File: src/rtl/uart_pkg.sv
// Shared register map, control/status bit positions and FSM state types for the APB UART.
package uart_pkg;

   localparam logic [7:0] ADDR_DATA   = 8'h00;
   localparam logic [7:0] ADDR_STATUS = 8'h04;
   localparam logic [7:0] ADDR_CTRL   = 8'h08;
   localparam logic [7:0] ADDR_DIV_LO = 8'h0C;
   localparam logic [7:0] ADDR_DIV_HI = 8'h10;

   localparam int unsigned CTRL_TX_EN    = 0;
   localparam int unsigned CTRL_RX_EN    = 1;
   localparam int unsigned CTRL_PAR_EN   = 2;
   localparam int unsigned CTRL_PAR_ODD  = 3;
   localparam int unsigned CTRL_LOOPBACK = 4;
   localparam int unsigned CTRL_IRQ_RX   = 5;
   localparam int unsigned CTRL_IRQ_TX   = 6;

   localparam int unsigned ST_TX_FULL  = 0;
   localparam int unsigned ST_TX_EMPTY = 1;
   localparam int unsigned ST_RX_FULL  = 2;
   localparam int unsigned ST_RX_EMPTY = 3;
   localparam int unsigned ST_OVERRUN  = 4;
   localparam int unsigned ST_PAR_ERR  = 5;
   localparam int unsigned ST_FRM_ERR  = 6;
   localparam int unsigned ST_TX_BUSY  = 7;

   typedef enum logic [2:0] {TX_IDLE, TX_START, TX_DATA, TX_PARITY, TX_STOP} tx_state_t;
   typedef enum logic [2:0] {RX_IDLE, RX_START, RX_DATA, RX_PARITY, RX_STOP} rx_state_t;

endpackage

File: src/rtl/uart_sync_fifo.sv
// Show-ahead synchronous FIFO; push while full is accepted only alongside a pop.
module uart_sync_fifo #(
   parameter int unsigned W     = 8,
   parameter int unsigned DEPTH = 16
) (
   input  logic         clk,
   input  logic         rst,
   input  logic         push,
   input  logic         pop,
   input  logic [W-1:0] din,
   output logic [W-1:0] dout,
   output logic         full,
   output logic         empty
);
   localparam int unsigned AW = (DEPTH > 1) ? $clog2(DEPTH) : 1;

   logic [W-1:0]  mem [DEPTH];
   logic [AW-1:0] wr_ptr, rd_ptr;
   logic [AW:0]   count;
   logic          do_push, do_pop;

   assign empty   = (count == '0);
   assign full    = (count == (AW+1)'(DEPTH));
   assign do_pop  = pop & ~empty;
   assign do_push = push & (~full | do_pop);
   assign dout    = mem[rd_ptr];

   always_ff @(posedge clk) begin
      if (do_push) mem[wr_ptr] <= din;
   end

   always_ff @(posedge clk) begin
      if (rst) begin
         wr_ptr <= '0;
         rd_ptr <= '0;
         count  <= '0;
      end else begin
         if (do_push) wr_ptr <= wr_ptr + 1'b1;
         if (do_pop)  rd_ptr <= rd_ptr + 1'b1;
         if (do_push && !do_pop)      count <= count + 1'b1;
         else if (!do_push && do_pop) count <= count - 1'b1;
      end
   end
endmodule

File: src/rtl/apb_uart_core.sv
// APB-slave UART: programmable divisor, char width, optional parity, sticky errors,
// level irq and internal loopback. Single PCLK domain.
module apb_uart_core
   import uart_pkg::*;
#(
   parameter int unsigned DATA_W    = 8,
   parameter int unsigned TX_DEPTH  = 16,
   parameter int unsigned RX_DEPTH  = 16,
   parameter int unsigned DIV_W     = 16,
   parameter int unsigned DIV_RESET = 433
) (
   input  logic       PCLK,
   input  logic       PRESET,
   input  logic       PSEL,
   input  logic       PENABLE,
   input  logic       PWRITE,
   input  logic [7:0] PADDR,
   input  logic [7:0] PWDATA,
   output logic [7:0] PRDATA,
   output logic       PREADY,
   output logic       PSLVERR,
   input  logic       rxd,
   output logic       txd,
   output logic       irq
);
   logic [6:0]       ctrl;
   logic [DIV_W-1:0] div_reg;
   logic             overrun, parity_err, frame_err;
   logic             setup, access, status_rd;
   logic [7:0]       status, rd_mux;

   logic              tx_push, tx_pop, tx_full, tx_empty, tx_tick, tx_par, tx_serial;
   logic [DATA_W-1:0] tx_dout, tx_shift;
   logic [DIV_W-1:0]  tx_cnt;
   logic [2:0]        tx_idx;
   tx_state_t         tx_state, tx_next;

   logic              rx_push, rx_pop, rx_full, rx_empty, rx_tick, rx_in, rx_prev;
   logic              rx_stop_ok, rx_stop_bad, rx_par_bad;
   logic [1:0]        rx_sync;
   logic [DATA_W-1:0] rx_dout, rx_shift;
   logic [DIV_W-1:0]  rx_cnt;
   logic [2:0]        rx_idx;
   rx_state_t         rx_state, rx_next;

   assign PREADY    = 1'b1;
   assign setup     = PSEL & ~PENABLE;
   assign access    = PSEL & PENABLE;
   assign status_rd = setup & ~PWRITE & (PADDR == ADDR_STATUS);
   assign rx_pop    = setup & ~PWRITE & (PADDR == ADDR_DATA);
   assign tx_push   = access & PWRITE & (PADDR == ADDR_DATA);

   always_comb begin
      status              = '0;
      status[ST_TX_FULL]  = tx_full;
      status[ST_TX_EMPTY] = tx_empty;
      status[ST_RX_FULL]  = rx_full;
      status[ST_RX_EMPTY] = rx_empty;
      status[ST_OVERRUN]  = overrun;
      status[ST_PAR_ERR]  = parity_err;
      status[ST_FRM_ERR]  = frame_err;
      status[ST_TX_BUSY]  = (tx_state != TX_IDLE);
   end

   always_comb begin
      rd_mux = '0;
      case (PADDR)
         ADDR_DATA:   rd_mux = rx_empty ? 8'h00 : 8'(rx_dout);
         ADDR_STATUS: rd_mux = status;
         ADDR_CTRL:   rd_mux = {1'b0, ctrl};
         ADDR_DIV_LO: rd_mux = div_reg[7:0];
         ADDR_DIV_HI: rd_mux = 8'(div_reg >> 8);
         default:     rd_mux = '0;
      endcase
   end

   always_ff @(posedge PCLK) begin
      if (PRESET) begin
         PRDATA  <= '0;
         PSLVERR <= 1'b0;
         ctrl    <= 7'h03;
         div_reg <= DIV_W'(DIV_RESET);
      end else begin
         if (setup) begin
            case (PADDR)
               ADDR_DATA:                                  PSLVERR <= PWRITE ? tx_full : rx_empty;
               ADDR_STATUS, ADDR_CTRL, ADDR_DIV_LO, ADDR_DIV_HI: PSLVERR <= 1'b0;
               default:                                    PSLVERR <= 1'b1;
            endcase
            if (!PWRITE) PRDATA <= rd_mux;
         end else if (!access) begin
            PSLVERR <= 1'b0;
         end
         if (access && PWRITE) begin
            case (PADDR)
               ADDR_CTRL:   ctrl         <= PWDATA[6:0];
               ADDR_DIV_LO: div_reg[7:0] <= PWDATA;
               ADDR_DIV_HI: div_reg      <= {PWDATA[DIV_W-9:0], div_reg[7:0]};
               default: ;
            endcase
         end
      end
   end

   uart_sync_fifo #(.W(DATA_W), .DEPTH(TX_DEPTH)) u_tx_fifo (
      .clk(PCLK), .rst(PRESET), .push(tx_push), .pop(tx_pop), .din(PWDATA[DATA_W-1:0]),
      .dout(tx_dout), .full(tx_full), .empty(tx_empty));

   uart_sync_fifo #(.W(DATA_W), .DEPTH(RX_DEPTH)) u_rx_fifo (
      .clk(PCLK), .rst(PRESET), .push(rx_push & ~rx_full), .pop(rx_pop), .din(rx_shift),
      .dout(rx_dout), .full(rx_full), .empty(rx_empty));

   // ---------------- transmitter ----------------
   assign tx_tick = (tx_cnt == '0);

   always_comb begin
      tx_next = tx_state;
      tx_pop  = 1'b0;
      case (tx_state)
         TX_IDLE: if (ctrl[CTRL_TX_EN] && !tx_empty) begin
            tx_next = TX_START;
            tx_pop  = 1'b1;
         end
         TX_START:  if (tx_tick) tx_next = TX_DATA;
         TX_DATA:   if (tx_tick && tx_idx == 3'(DATA_W-1))
                       tx_next = ctrl[CTRL_PAR_EN] ? TX_PARITY : TX_STOP;
         TX_PARITY: if (tx_tick) tx_next = TX_STOP;
         TX_STOP:   if (tx_tick) tx_next = TX_IDLE;
         default:   tx_next = TX_IDLE;
      endcase
   end

   always_ff @(posedge PCLK) begin
      if (PRESET) tx_state <= TX_IDLE;
      else        tx_state <= tx_next;
   end

   always_ff @(posedge PCLK) begin
      if (PRESET) begin
         tx_cnt   <= '0;
         tx_idx   <= '0;
         tx_shift <= '0;
         tx_par   <= 1'b0;
      end else if (tx_pop) begin
         tx_cnt   <= div_reg;
         tx_idx   <= '0;
         tx_shift <= tx_dout;
         tx_par   <= ^tx_dout ^ ctrl[CTRL_PAR_ODD];
      end else if (tx_state != TX_IDLE) begin
         if (tx_tick) begin
            tx_cnt <= div_reg;
            if (tx_state == TX_DATA) tx_idx <= tx_idx + 1'b1;
         end else begin
            tx_cnt <= tx_cnt - 1'b1;
         end
      end
   end

   always_comb begin
      case (tx_state)
         TX_START:  tx_serial = 1'b0;
         TX_DATA:   tx_serial = tx_shift[tx_idx];
         TX_PARITY: tx_serial = tx_par;
         default:   tx_serial = 1'b1;
      endcase
   end

   assign txd = ctrl[CTRL_LOOPBACK] | tx_serial;

   // ---------------- receiver ----------------
   assign rx_in       = ctrl[CTRL_LOOPBACK] ? tx_serial : rx_sync[1];
   assign rx_tick     = (rx_cnt == '0);
   assign rx_stop_ok  = ctrl[CTRL_RX_EN] & (rx_state == RX_STOP) & rx_tick & rx_in;
   assign rx_stop_bad = ctrl[CTRL_RX_EN] & (rx_state == RX_STOP) & rx_tick & ~rx_in;
   assign rx_par_bad  = ctrl[CTRL_RX_EN] & (rx_state == RX_PARITY) & rx_tick &
                        (rx_in != (^rx_shift ^ ctrl[CTRL_PAR_ODD]));
   assign rx_push     = rx_stop_ok;

   always_comb begin
      rx_next = rx_state;
      if (!ctrl[CTRL_RX_EN]) begin
         rx_next = RX_IDLE;
      end else begin
         case (rx_state)
            RX_IDLE:   if (rx_prev && !rx_in) rx_next = RX_START;
            RX_START:  if (rx_tick) rx_next = rx_in ? RX_IDLE : RX_DATA;
            RX_DATA:   if (rx_tick && rx_idx == 3'(DATA_W-1))
                          rx_next = ctrl[CTRL_PAR_EN] ? RX_PARITY : RX_STOP;
            RX_PARITY: if (rx_tick) rx_next = RX_STOP;
            RX_STOP:   if (rx_tick) rx_next = RX_IDLE;
            default:   rx_next = RX_IDLE;
         endcase
      end
   end

   always_ff @(posedge PCLK) begin
      if (PRESET) rx_state <= RX_IDLE;
      else        rx_state <= rx_next;
   end

   // The idle reload of div/2 places the start-bit sample mid-bit after the detected edge.
   always_ff @(posedge PCLK) begin
      if (PRESET) begin
         rx_sync  <= 2'b11;
         rx_prev  <= 1'b1;
         rx_cnt   <= '0;
         rx_idx   <= '0;
         rx_shift <= '0;
      end else begin
         rx_sync <= {rx_sync[0], rxd};
         rx_prev <= rx_in;
         if (rx_state == RX_IDLE) begin
            rx_cnt <= div_reg >> 1;
            rx_idx <= '0;
         end else if (rx_tick) begin
            rx_cnt <= div_reg;
            if (rx_state == RX_DATA) begin
               rx_shift <= {rx_in, rx_shift[DATA_W-1:1]};
               rx_idx   <= rx_idx + 1'b1;
            end
         end else begin
            rx_cnt <= rx_cnt - 1'b1;
         end
      end
   end

   always_ff @(posedge PCLK) begin
      if (PRESET) begin
         overrun    <= 1'b0;
         parity_err <= 1'b0;
         frame_err  <= 1'b0;
         irq        <= 1'b0;
      end else begin
         if (status_rd) begin
            overrun    <= 1'b0;
            parity_err <= 1'b0;
            frame_err  <= 1'b0;
         end
         if (rx_push && rx_full) overrun    <= 1'b1;
         if (rx_par_bad)         parity_err <= 1'b1;
         if (rx_stop_bad)        frame_err  <= 1'b1;
         irq <= (ctrl[CTRL_IRQ_RX] & ~rx_empty) | (ctrl[CTRL_IRQ_TX] & tx_empty);
      end
   end
endmodule

File: config.mk
export PLATFORM = ihp-sg13g2
export DESIGN_NAME = apb_uart_core
export DESIGN_NICKNAME = d
export VERILOG_FILES = /design/src/rtl/uart_pkg.sv /design/src/rtl/uart_sync_fifo.sv /design/src/rtl/apb_uart_core.sv
export SDC_FILE = /design/constraint.sdc
export NUM_CORES = 1
export LEC_CHECK = 0
export CAP_MARGIN = 10
export CELL_PAD_IN_SITES_DETAIL_PLACEMENT = 0
export CELL_PAD_IN_SITES_GLOBAL_PLACEMENT = 2
export CORE_MARGIN = 30
export CORE_UTILIZATION = 30
export DETAILED_ROUTE_END_ITERATION = 7
export DONT_BUFFER_PORTS = 1
export MAX_ROUTING_LAYER = Metal4
export PLACE_DENSITY = 0.62
export SLEW_MARGIN = 20
export SYNTH_ARGS = -nofsm -noshare
export SYNTH_HDL_FRONTEND = slang
export SYNTH_SLANG_ARGS = --single-unit
File: constraint.sdc
create_clock -name PCLK -period 4 [get_ports PCLK]
set_input_delay 0.4 -clock PCLK [delete_from_list [all_inputs] [get_ports PCLK]]
set_output_delay 0.4 -clock PCLK [all_outputs]
set_load 0.02 [all_outputs]
---- Word-level counts from Yosys, hierarchy flattened ----
Memories as Yosys holds them, arrays and structs flattened. A register that Yosys moved wholly into a read port is not among the register bits.
Cells that the tools add are included.
storage, ports and cells
  input bits .............................. 22
  RAM bits ................................ 256
  register bits ........................... 126
  word-level logic and storage cells ...... 198
  memories ................................ 2
  output and inout bits ................... 12
memory list
  name           words  width  rd ports  clocked after Yosys merged registers in  wr ports  line                  text
  u_rx_fifo.mem  16     8      1         1                                        1         uart_sync_fifo.sv:17  logic [W-1:0] mem [DEPTH];
  u_tx_fifo.mem  16     8      1         1                                        1         uart_sync_fifo.sv:17
cells by class
  bitwise operators ....................... 36
  reductions and logical operators ........ 45
  $add $sub $neg .......................... 12
  multiplexer cells ....................... 47
  $lt $le $gt $ge ......................... 1
  eq/ne operators ......................... 28
operators by type and width
  kind                     number
  $mux W16                 4
  $pmux W8 S5              1
  $mux W3                  11
  $logic_not A16 Y1        2
  $sub A16 B1 Y16 const B  2
  $pmux W3 S5              2
  $ne A2 B2 Y1 const B     11
  $and A1 B1 Y1            21
  $mux W5                  4
  $add A4 B1 Y4 const B    4
  $eq A8 B4 Y1 const B     2
  $mux W4                  4
  $reduce_xor A8 Y1        2
  $mux W1                  15
  $mux W15                 1
  $eq A3 B2 Y1 const B     4
  $eq A3 B3 Y1 const B     4
  $reduce_bool A2 Y1       6
  $add A5 B1 Y5 const B    2
  $eq A5 B5 Y1 const B     2
  $logic_and A1 B1 Y1      10
  $logic_not A5 Y1         2
  $reduce_and A2 Y1        5
  $reduce_and A5 Y1        2
  22 further kinds         46

---- Depth between registers and ports, before layout ----
Gate-level depths: netlist (run 1).
  word-level depth ........................ 12
  depth in mapped cells ................... 13
  depth with buffers taken out ............ 8

---- Modules after synthesis ----
From an unflattened synthesis (run 1), not the netlist that was laid out.
second synthesis, totals
  cells, all modules ...................... 1680
  area, all modules ....................... 35854.4 um^2
modules (own cells, without submodules)
  module                      cells each  instances  area an instance (um^2)
  uart_sync_fifo (u_tx_fifo)  493         1          12774.6
  uart_sync_fifo (u_rx_fifo)  495         1          12533.2
  apb_uart_core               692         1          10546.6

---- Worst setup path before layout (run 1) ----
No wires, ideal clock.
  kind .................................... input port to flip-flop
  from .................................... in PADDR[6]
  to ...................................... mem u_tx_fifo.mem[11][0]
  setup time .............................. 122 ps
  data required time ...................... 3878 ps
  arrival ................................. 1720 ps
  path slack .............................. 2158 ps
  buffers on the path ..................... 4
  stages on the path ...................... 12
  cell sequence ........................... nor4_2 and3_1 buf_2 nand3_1 buf_2 a21oi_2 nor2b_2 and2_1 buf_2 nor2b_2 buf_4 mux2_1
on the way
  cells in the longest elaborated chain, start to end .. 5
ends and longest elaborated chain
  item                           line                  text
  start, declared                apb_uart_core.sv:17   input logic [7:0] PADDR,
  $logic_not A8 Y1               apb_uart_core.sv:51   assign tx_push = access & PWRITE & (PADDR == ADDR_DATA);
  $and A1 B1 Y1                  apb_uart_core.sv:51
  $and A1 B1 Y1                  uart_sync_fifo.sv:25  assign do_push = push & (~full | do_pop);
  $mux W1                        uart_sync_fifo.sv:29  if (do_push) mem[wr_ptr] <= din;
  $mux W1 (implied by the code)  uart_sync_fifo.sv:29
  end, declared                  uart_sync_fifo.sv:17
Every way passes these cells.

---- Final worst setup path (run 1) ----
  from .................................... reg tx_idx[0]
  to ...................................... mem u_rx_fifo.mem[15][1]
on the way
  cells in the longest elaborated chain, start to end .. 9
ends and longest elaborated chain
  item                           line                  text
  start, declared                apb_uart_core.sv:35   logic [2:0] tx_idx;
  start signal, assigned         apb_uart_core.sv:152  if (tx_state == TX_DATA) tx_idx <= tx_idx + 1'b1;
  $bmux W1 S3                    apb_uart_core.sv:162  TX_DATA: tx_serial = tx_shift[tx_idx];
  $mux W1 (implied by the code)  apb_uart_core.sv:162
  $pmux W1 S3                    apb_uart_core.sv:160  case (tx_state)
  $mux W1                        apb_uart_core.sv:171  assign rx_in = ctrl[CTRL_LOOPBACK] ? tx_serial : rx_sync[1];
  $and A1 B1 Y1                  apb_uart_core.sv:173  assign rx_stop_ok = ctrl[CTRL_RX_EN] & (rx_state == RX_STOP) & rx_tick & rx_in;
  $and A1 B1 Y1                  apb_uart_core.sv:110  .clk(PCLK), .rst(PRESET), .push(rx_push & ~rx_full), .pop(rx_pop), .din(rx_shift),
  $and A1 B1 Y1                  uart_sync_fifo.sv:25
  $mux W1                        uart_sync_fifo.sv:29
  $mux W1 (implied by the code)  uart_sync_fifo.sv:29
  end, declared                  uart_sync_fifo.sv:17
Every way passes these cells. The select of a mux whose other input is x is not followed.

==> results.md, run 1 <==
- Run status: complete, no violations
- Die Ht: ~400 um
- # nets final: approximately 2000
- I/O pin count: 34
- Postcts setup bufs: 0
- Maximum net fanout on the critical path: 8
- Layout area overhead: 12.4%
- Cell at the slowest stage of the critical path: nor2_2
- Final hold vios: 0
- Slew HR: 0.682
- CP Depth: 9
- Final worst-path cycle share: 0.626
- Worst R2R End: u_rx_fifo.mem[15][1]
- Detail Route Metal3 WL: approximately 31000 um
- Vias per inst: approximately 6.0
- Crit start category: register
- First-pass DRT Iterations: 4
- CTS-repair resized insts: 0
- Total power: a little over 10000 uW
- Slew Viols, Final: 0
- Dpl cells: between 1500 and 2000
- CTS Buffer Depth: 3
- CTS H-tree depth: 3
- Yosys reg bits: between 300 and 400
- Hold crit path type: input pin to register
- Max IR drop VDD: a little under 9 mV
- Delay-heaviest family, CP: simple AND/OR/NAND/NOR gates
- Share of layout cells above drive strength 1: 0.0459
- Main flop type after synthesis: dfrbpq_1
- Critical path's largest stage delay: 0.39 ns
- Worst r2r src: tx_idx[0]
- Clock Latency Late Sink: roughly 0.30 ns
- Critical Path RT: between 4 and 5 ns
- Count leader, synth: dfrbpq_1
- WL per Instance: between 30 and 40 um
- Initial antenna violation count: 1
- Routed Metal2 length: between 30000 and 40000 um
- Yosys top cell area share: 0.539
- Initial Util: 0.304
- Final period demand of the worst path: ~2.5 ns
- Hold_buf cts: 0
- Clk sinks: approximately 400
- Post-Syn Area: 0.0354 mm2
- Clock Tree Root: buf_16
- Worst R2R Path Depth: 9
- FF-to-FF setup slack: approximately 1.5 ns
- Metal4 wire length: between 600 and 700 um
- Seq/Total Area, Yosys: 0.539
- Most frequent cells after synthesis: dfrbpq_1, mux2_1, buf_1
- Critical Path End Type: register
- Die ar.: ~0.16 mm2
- Crit path cell chain: mux4_1 > nor2_1 > or4_1 > a21oi_1 > buf_1 > and4_1 > nand3_1 > nor2_2 > mux2_1
- CTS Buf Count: 58
- First-pass GRT wire length: ~99000 um
- Port bufs: 0
- Max_cap viols: 0
- Crit. Startpoint: tx_idx[0]
- TritonCTS clock tree: built
- Peak Freq: between 0.3 and 0.4 GHz
- Regs by FF count: u_rx_fifo.mem (128), u_tx_fifo.mem (128)
- Mapped Cells: 1631
- Non-Filler Instances: just under 2000
- Worst slew pin tran: approximately 0.8 ns
- # rows: 90
- Core area: 0.117 mm2
- Final setup violating endpoints: 0
- Total Wirelength: approximately 66000 um
- Routed Antenna Nets: 0
- CTS clk-pin slew, worst paths: 0.03 ns
- RSZ-0062 raised after global routing: no
- DR top layer: Metal4
- CP Capture Point: u_rx_fifo.mem[15][1]
- Total number of vias: about 12000
- Worst Path Buf+Inv: 1
- Pins over their fanout limit: 0
- Mapped Avg Cell Area: between 20 and 25 um2
- GRT Overall Usage: 0.0723
- Final worst slack: about 1.5 ns
- Clock skew: between 0.015 and 0.02 ns
- Synth top area cells: dfrbpq_1, mux2_1, mux4_1
- Worst endpoint data arrival time: 2.68 ns
- Synth warn: 1
- GP Congestion: between 0.5 and 0.6
- Pre-CTS WS: roughly 1.3 ns
- Initial drt markers: roughly 540
- Power Density: between 200 and 300 mW/mm2
- Kind of critical path: register to register
- Final worst hold slack: ~0.18 ns
- Final TNS setup: 0 ns
- Count of cell types in the netlist: 37
- Die W: 404 um
- Tap Cells: 0
- Largest net degree at the start of global routing: approximately 130
- Leak: ~5.0 uW
- Vias in the first global route: between 10000 and 15000
- Drt drc: 0
- Detailed Place HPWL: approximately 47000 um
- Post-synth top area cell: dfrbpq_1
- Grt ovf: 0
[cell type report]
class / count / area [um2]
clock inverters: 2 / 10.9
repair buffers: 77 / 561
diodes: 1 / 5.44
tie cells: 391 / 2840
fillers: 7318 / 76900
inverters: 31 / 169
multi-input cells: 1004 / 14200
clock buffers: 65 / 2950
flip-flops and latches: 390 / 19100
[layer usage]
metal / global-route usage / vias to the layer above
Metal1: - / 6326
Metal2: 0.121 / 5379
Metal4: 0 / 0
Metal5: - / -
Metal3: 0.0909 / 90
[cells by family (layout without fill, tap and decap cells)]
family	Yosys count	count (layout)	synth area share
AND/OR/NAND/NOR	420	420	0.104
flip-flops	390	390	0.539
multiplexers	366	366	0.228
buffers and inverters	236	175	0.0604
AO/OA/AOI/OAI	165	165	0.0461
XOR/XNOR	53	53	0.0217
other	1	392	0.000205
[where the power goes]
group	internal, uW	total [uW]	switching, uW
Sequential	5430	5510	79.3
Combinational	456	1060	605
Clock	2360	3590	1230
Total	8250	10200	1910
[how the worst min path moves through the flow]
stage	start	endpoint	slack, ns	cells after the start
floorplan	rx_sync[0]	rx_sync[1]	0.27	1
finish	PRESET	tx_shift[6]	0.18	1
detailed placement	rx_sync[0]	rx_sync[1]	0.28	1
global placement	rx_sync[0]	rx_sync[1]	0.28	1
global route	rxd	rx_sync[0]	0.16	1
CTS	PSEL	PSLVERR	0.15	2
[per-stage QoR]
stage,cell area (um2),util
after floorplan,38300,-
after global placement,36900,0.316
after detailed placement,36900,0.316
after CTS,39800,0.341
after global routing,39800,0.341
final,39800,0.341
[cells in the final DEF (no fill, tap or decap), types with 2 or more instances in the layout]
master    instances
nor2b_2           3
and2_1           13
a21o_1            2
mux4_1           73
nand2_1         104
or2_1            15
a21oi_1          65
nor4_1           11
a221oi_1         13
nand2b_1         19
or3_1             5
nand3_1          31
or4_1             3
xnor2_1          34
nor2_1          114
a22oi_1          31
tiehi           391
nand3b_1          4
nor2b_1          23
nor2_2            9
and4_1            5
xor2_1           19
inv_1            33
nand4_1           9
and3_1            8
o21ai_1          53
nor3_2            5
buf_16           65
dfrbpq_1        390
nor3_1           33
buf_1            76
nor4_2            5
mux2_1          293
Note: power is estimated with default switching activity, not from simulation.
==> run 2, diff against run 1 <==
Settings changed: PLACE_DENSITY 0.62 to 0.65.
Clock period 4 ns to 2.3 ns, I/O delays scaled along.
==> run 2 against run 1 <==
Effect of this change:
- total power increased by 74%
- wire length increased by 0.13%
- register-to-register slack got worse by 1.3 ns
- hold slack got worse by 0.17 ns
- final area increased by 1.4%
- combinational power increased by 83%
- critical path type unchanged
- critical endpoint is now u_rx_fifo.mem[2][0]
- largest cell class unchanged
- largest power group unchanged
==> results.md, run 2 (synthesis results as in run 1) <==
- Slew HR: 0.835 (was 0.682)
- # nets final: 2028 (was 1975)
- Clock Tree Root: buf_16 (unchanged)
- Max IR drop VDD: 5.73 mV (was 8.76 mV)
- Tap Cells: 0 (unchanged)
- Core area: 0.117 mm2 (unchanged)
- Peak Freq: 0.465 GHz (was 0.399 GHz)
- Run status: complete, no violations (unchanged)
- WL per Instance: 32.8 um (was 33.6 um)
- Initial Util: 0.304 (unchanged)
- Total Wirelength: 65900 um (about the same)
- Final worst hold slack: 0.0112 ns (was 0.177 ns)
- Port bufs: 0 (unchanged)
- Placed inst area: 0.0373 mm2 (was 0.0369 mm2)
- Crit start category: register (unchanged)
- Drt drc: 0 (unchanged)
- Maximum net fanout on the critical path: 8 (unchanged)
- Detailed Place HPWL: 47400 um (was 46700 um)
- Clock Latency Late Sink: 0.29 ns (was 0.30 ns)
- CTS H-tree depth: 3 (unchanged)
- First-pass DRT Iterations: 4 (unchanged)
- Kind of critical path: register to register (unchanged)
- # rows: 90 (unchanged)
- Critical Path End Type: register (unchanged)
- Clk sinks: 390 (unchanged)
- Final TNS setup: 0 ns (unchanged)
- Most common cell after layout, fill and taps aside: tiehi (unchanged)
- Largest net degree at the start of global routing: 129 (unchanged)
- I/O pin count: 34 (unchanged)
- Most frequent cells in the layout: tiehi, dfrbpq_1, mux2_1 (unchanged)
- Leak: 4.98 uW (was 5.01 uW)
- Die W: 404 um (unchanged)
- Cell at the slowest stage of the critical path: nor4_1 (was nor2_2)
- GP Congestion: 0.576 (was 0.575)
- Routed Antenna Nets: 0 (unchanged)
- CTS clk-pin slew, worst paths: 0.03 ns (about the same)
- Vias per inst: 5.97 (was 6.01)
- CTS Buffer Depth: 3 (unchanged)
- Hold crit path type: input pin to register (unchanged)
- Die Ht: 404 um (unchanged)
- Max_cap viols: 0 (unchanged)
- Critical path's largest stage delay: 0.30 ns (was 0.39 ns)
- TritonCTS clock tree: built (unchanged)
- Total number of vias: 12025 (was 11795)
- Final period demand of the worst path: 2.15 ns (was 2.50 ns)
- Pins over their fanout limit: 0 (unchanged)
- Vias in the first global route: 13112 (was 12861)
- Regs by FF count: u_rx_fifo.mem (128), u_tx_fifo.mem (128) (unchanged)
- First-pass GRT wire length: 98500 um (was 98600 um)
- Initial drt markers: 461 (was 537)
- Slew Viols, Final: 0 (unchanged)
- Final worst-path cycle share: 0.935 (was 0.626)
- Die ar.: 0.163 mm2 (unchanged)
- Power Density: 439 mW/mm2 (was 255 mW/mm2)
- Worst slew pin tran: 0.415 ns (was 0.797 ns)
- Grt ovf: 0 (unchanged)
- Finished Cell Area: 0.0404 mm2 (was 0.0398 mm2)
- GRT Overall Usage: 0.0720 (was 0.0723)
- Share of layout cells above drive strength 1: 0.0646 (was 0.0459)
- Final setup violating endpoints: 0 (unchanged)
- Layout area overhead: 14.0% (was 12.4%)
- RSZ-0062 raised after global routing: yes (was no)
- Final hold vios: 0 (unchanged)
- Clock skew: 0.0148 ns (was 0.0161 ns)
- CTS Buf Count: 58 (unchanged)
- Worst endpoint data arrival time: 2.32 ns (was 2.68 ns)
- Initial antenna violation count: 1 (unchanged)
- Critical Path RT: 2.47 ns (was 4.17 ns)
- Crit path cell chain: mux4_1 > nor2_1 > or4_1 > a21oi_1 > nand4_1 > buf_1 > nor4_1 > buf_2 > mux2_1 (was mux4_1 > nor2_1 > or4_1 > a21oi_1 > buf_1 > and4_1 > nand3_1 > nor2_2 > mux2_1)
[run 2: worst paths after layout]
kind         startpoint                   to  slack [ns]  cells after the start
max reg2reg   tx_idx[0]  u_rx_fifo.mem[2][0]        0.15                      9
min              PRESET          tx_shift[4]        0.01                      1
max           tx_idx[0]  u_rx_fifo.mem[2][0]        0.15                      9
min reg2reg  rx_sync[0]           rx_sync[1]        0.29                      1
[run 2: layer usage]
layer | GRT usage | share of wire | up-vias | wire [um]
Metal1 | - | - | 6433 | -
Metal2 | 0.118 | 0.50 | 5457 | 33200
Metal3 | 0.0921 | 0.48 | 135 | 31600
Metal4 | 0.00122 | 0.017 | 0 | 1120
Metal5 | - | 0 | - | 0
[run 2: worst max-delay path, delay by kind of cell, from the launching register on]
family,cells,cell delay (ns)
AND/OR/NAND/NOR,4,0.75
buffers and inverters,2,0.43
multiplexers,2,0.42
AO/OA/AOI/OAI,1,0.20
flip-flops,1,0.23
[run 2: layout make-up]
type | count | area (um2)
fillers | 7294 | 76400
flip-flops and latches | 390 | 19100
multi-input cells | 1004 | 14200
clock buffers | 65 | 2950
tie cells | 391 | 2840
repair buffers | 130 | 1120
inverters | 31 | 169
clock inverters | 1 | 7.26
diodes | 1 | 5.44
[run 2: power breakdown]
group / switching [uW] / total [uW] / internal (uW)
Clock: 2110 / 6220 / 4100
Sequential: 132 / 9570 / 9440
Combinational: 1080 / 1940 / 859
Total: 3320 / 17700 / 14400
[run 2: what timing repair did]
action	CTS	global route
hold endpoints to repair	1	0
hold buffers	1	0
setup buffers	0	5
pin swaps	1	4
endpoints found under the setup margin	2	47
resized for setup	0	2
[run 2: stage by stage]
step	worst slack [ns]	total power, uW	util	cells
6_report	0.150	17700	0.346	2013
5_1_grt	-0.00341	18300	0.346	2013
4_1_cts	0.000259	17800	0.345	2007
3_5_place_dp	-0.00342	11600	0.320	1940
3_3_place_gp	-0.00246	11600	0.320	1940
2_1_floorplan	0.487	11200	-	2021
==> run 3, diff against run 2 <==
Settings changed: SYNTH_HIERARCHICAL set to 1.
==> run 3 against run 2 <==
Effect of this change:
- synthesized cell count rose by 3.0%
- fmax is 4.4% higher
- via count increased by 7.1%
- register-to-register slack improved by 0.09 ns
- flip-flop and latch count unchanged
- clock skew is 0.0020 ns lower
- largest cell class unchanged
==> results.md, run 3 <==
- Run status: complete, no violations (unchanged)
- Worst r2r src: tx_idx[1] (was tx_idx[0])
- Sequential Power Share: 0.543 (was 0.540)
- Worst R2R Path Depth: 10 (was 9)
- Seq/Total Area, Yosys: 0.533 (was 0.539)
- # nets final: 2120 (was 2028)
- Yosys top cell area share: 0.533 (was 0.539)
- Mapped Cells: 1680 (was 1631)
- Post-Syn Area: 0.0359 mm2 (was 0.0354 mm2)
- Regs by FF count: u_rx_fifo/mem (128), u_tx_fifo/mem (128) (was u_rx_fifo.mem (128), u_tx_fifo.mem (128))
- Pre-CTS WS: 0.0156 ns (was -0.00342 ns)
- Detailed Place HPWL: 51100 um (was 47400 um)
- Most frequent cells in the layout: tiehi, dfrbpq_1, mux2_1 (unchanged)
- Antenna diode count: 0 (was 1)
- Register Area: 0.0191 mm2 (unchanged)
- Vias per inst: 6.12 (was 5.97)
- Dpl cells: 2036 (was 1940)
- First-pass DRT Iterations: 4 (unchanged)
- Slew Viols, Final: 0 (unchanged)
- Final TNS setup: 0 ns (unchanged)
- First-pass GRT wire length: 106000 um (was 98500 um)
- Tap Cells: 0 (unchanged)
- Count of cell types in the netlist: 41 (was 37)
- Power Density: 426 mW/mm2 (was 439 mW/mm2)
- Clock Tree Root: buf_16 (unchanged)
- Final hold vios: 0 (unchanged)
- Worst slew pin tran: 0.790 ns (was 0.415 ns)
- Largest net degree at the start of global routing: 113 (was 129)
- Grt ovf: 0 (unchanged)
- Vias in the first global route: 14012 (was 13112)
- Fillers: 7432 (was 7294)
- TritonCTS clock tree: built (unchanged)
- GRT Overall Usage: 0.0769 (was 0.0720)
- CTS clk-pin slew, worst paths: 0.03 ns (about the same)
- Pins over their fanout limit: 0 (unchanged)
- Final period demand of the worst path: 2.06 ns (was 2.15 ns)
- Hold crit path type: input pin to register (unchanged)
- Most frequent cells after synthesis: dfrbpq_1, mux2_1, nand2_1 (was dfrbpq_1, mux2_1, buf_1)
- CTS Buffer Depth: 3 (unchanged)
- Main flop type after synthesis: dfrbpq_1 (unchanged)
- Critical Path RT: 2.46 ns (was 2.47 ns)
- Clk sinks: 390 (unchanged)
- CTS H-tree depth: 3 (unchanged)
- Most common cell after layout, fill and taps aside: tiehi (unchanged)
- Final setup violating endpoints: 0 (unchanged)
- Slew HR: 0.685 (was 0.835)
- Core area: 0.119 mm2 (was 0.117 mm2)
- Crit start category: register (unchanged)
- Peak Freq: 0.485 GHz (was 0.465 GHz)
- Die Ht: 406 um (was 404 um)
- Clk pwr share: 0.359 (was 0.351)
- Total Wirelength: 70800 um (was 65900 um)
- Worst endpoint data arrival time: 2.22 ns (was 2.32 ns)
- RSZ-0062 raised after global routing: no (was yes)
- Max IR drop VDD: 11.7 mV (was 5.73 mV)
- Clock Latency Late Sink: 0.30 ns (was 0.29 ns)
- Max_cap viols: 0 (unchanged)
- Routed Antenna Nets: 0 (unchanged)
- Final worst slack: 0.240 ns (was 0.150 ns)
- Switch Pwr: 3360 uW (was 3320 uW)
- Hold EP: rx_shift[4] (was tx_shift[4])
- Non-Filler Instances: 2105 (was 2013)
- Area of the multi-input gates: 0.0146 mm2 (was 0.0142 mm2)
- Total number of vias: 12884 (was 12025)
- Cells on Worst Hold Path: 1 (unchanged)
- Maximum net fanout on the critical path: 8 (unchanged)
- Port bufs: 0 (unchanged)
- FF-to-FF setup slack: 0.24 ns (was 0.15 ns)
- Worst R2R End: u_rx_fifo/mem[7][6] (was u_rx_fifo.mem[2][0])
- WL per Instance: 33.6 um (was 32.8 um)
- Count leader, synth: dfrbpq_1 (unchanged)
- Die ar.: 0.165 mm2 (was 0.163 mm2)
- # rows: 91 (was 90)
- Synth warn: 5 (was 1)
- Synth top area cells: dfrbpq_1, mux2_1, mux4_1 (unchanged)
- Hold Crit Start: PRESET (unchanged)
- Initial antenna violation count: 0 (was 1)
- Die W: 406 um (was 404 um)
- Post-synth top area cell: dfrbpq_1 (unchanged)
- Postcts setup bufs: 0 (unchanged)
- Clock skew: 0.0128 ns (was 0.0148 ns)
- Final worst hold slack: 0.0446 ns (was 0.0112 ns)
- Mapped Avg Cell Area: 21.3 um2 (was 21.7 um2)
- Kind of critical path: register to register (unchanged)
- Drt drc: 0 (unchanged)
- GP Congestion: 0.584 (was 0.576)
- Switching Share: 0.193 (was 0.187)
- Critical Path End Type: register (unchanged)
- I/O pin count: 34 (unchanged)
- Initial drt markers: 486 (was 461)
- Leak: 5.08 uW (was 4.98 uW)
- Yosys reg bits: 390 (unchanged)
- Layout area overhead: 13.9% (was 14.0%)
- Final worst-path cycle share: 0.896 (was 0.935)
- CTS Buf Count: 58 (unchanged)
- Power Internal: 14000 uW (was 14400 uW)
- Initial Util: 0.302 (was 0.304)
- Share of layout cells above drive strength 1: 0.0584 (was 0.0646)
- Logic gate share of total power: 0.099 (was 0.109)
## run 3: changes by cell type in the layout (fill, tap and decap cells not counted), moves of 9 or more
| cell | before | now |
|---|---|---|
| nor2_1 | 114 | 67 |
| nand2_1 | 104 | 139 |
| a21oi_1 | 65 | 90 |
| mux2_1 | 293 | 274 |
| a22oi_1 | 31 | 48 |
| inv_1 | 31 | 46 |
| buf_1 | 89 | 103 |
| nand3_1 | 31 | 45 |
| a21o_1 | 2 | 12 |
| a221oi_1 | 13 | 22 |
## run 3: repair_timing
item | 4_1_cts | 5_1_grt
resized for setup | 0 | 2
setup endpoints to repair | 0 | 130
hold buffers | 2 | 0
endpoints found under the hold margin | 2 | 0
## run 3: cells by family (layout without fill, tap and decap cells)
| group | count (synthesis) | in the layout | synth area share |
|---|---|---|---|
| AO/OA/AOI/OAI | 235 | 235 | 0.0670 |
| multiplexers | 339 | 339 | 0.208 |
| buffers and inverters | 216 | 253 | 0.0608 |
| AND/OR/NAND/NOR | 455 | 455 | 0.114 |
| other | 3 | 391 | 0.000607 |
| flip-flops | 390 | 390 | 0.533 |
| XOR/XNOR | 42 | 42 | 0.0170 |
## run 3: per-stage QoR
stage	total power [uW]	utilization	area (um2)
4_1_cts	17500	0.344	40800
6_report	17400	0.344	40800
5_1_grt	18000	0.344	40800
3_3_place_gp	11200	0.319	37800
3_5_place_dp	11200	0.319	37800
2_1_floorplan	11000	-	38700
## run 3: worst max-delay path by stage
stage	startpoint	endpoint	slack, ns
5_1_grt	tx_idx[1]	u_rx_fifo/count[3]	0.006
2_1_floorplan	rx_cnt[0]	u_rx_fifo/mem[12][0]	0.18
3_3_place_gp	PADDR[6]	u_tx_fifo/mem[8][5]	0.11
3_5_place_dp	PADDR[6]	u_tx_fifo/mem[8][7]	0.02
6_report	tx_idx[1]	u_rx_fifo/mem[7][6]	0.24
4_1_cts	tx_idx[1]	u_rx_fifo/mem[7][6]	0.04
## run 3: area by class of cell
type,instances,area share
inverters,44,0.00587
flip-flops and latches,390,0.468
clock inverters,2,0.000267
tie cells,391,0.0695
multi-input cells,1071,0.357
clock buffers,65,0.0722
repair buffers,142,0.0277
## run 3: power groups by stage
| stage | clock [uW] | sequential (uW) | combinational, uW |
|---|---|---|---|
| 5_1_grt | 6600 | 9450 | 1950 |
| 6_report | 6240 | 9440 | 1720 |
| 3_3_place_gp | 0 | 9510 | 1710 |
| 2_1_floorplan | 0 | 9470 | 1500 |
| 3_5_place_dp | 0 | 9520 | 1700 |
| 4_1_cts | 6350 | 9440 | 1710 |
## run 3: metal layers
metal / track usage / vias to the layer above / wire (um)
Metal2: 0.127 / 5975 / 36000
Metal3: 0.0981 / 120 / 34000
Metal4: 0 / 0 / 787
Metal1: - / 6789 / -
Metal5: - / - / 0
## run 3: worst max-delay path, cell delays in order, from the launching register on
cell      delay, ns
dfrbpq_1       0.28
mux2_1         0.16
mux4_1         0.22
a22oi_1        0.17
nor3_2         0.15
nor2b_2        0.19
nand3_1        0.12
a21oi_2        0.17
nand2_1        0.12
buf_2          0.18
mux2_1         0.16
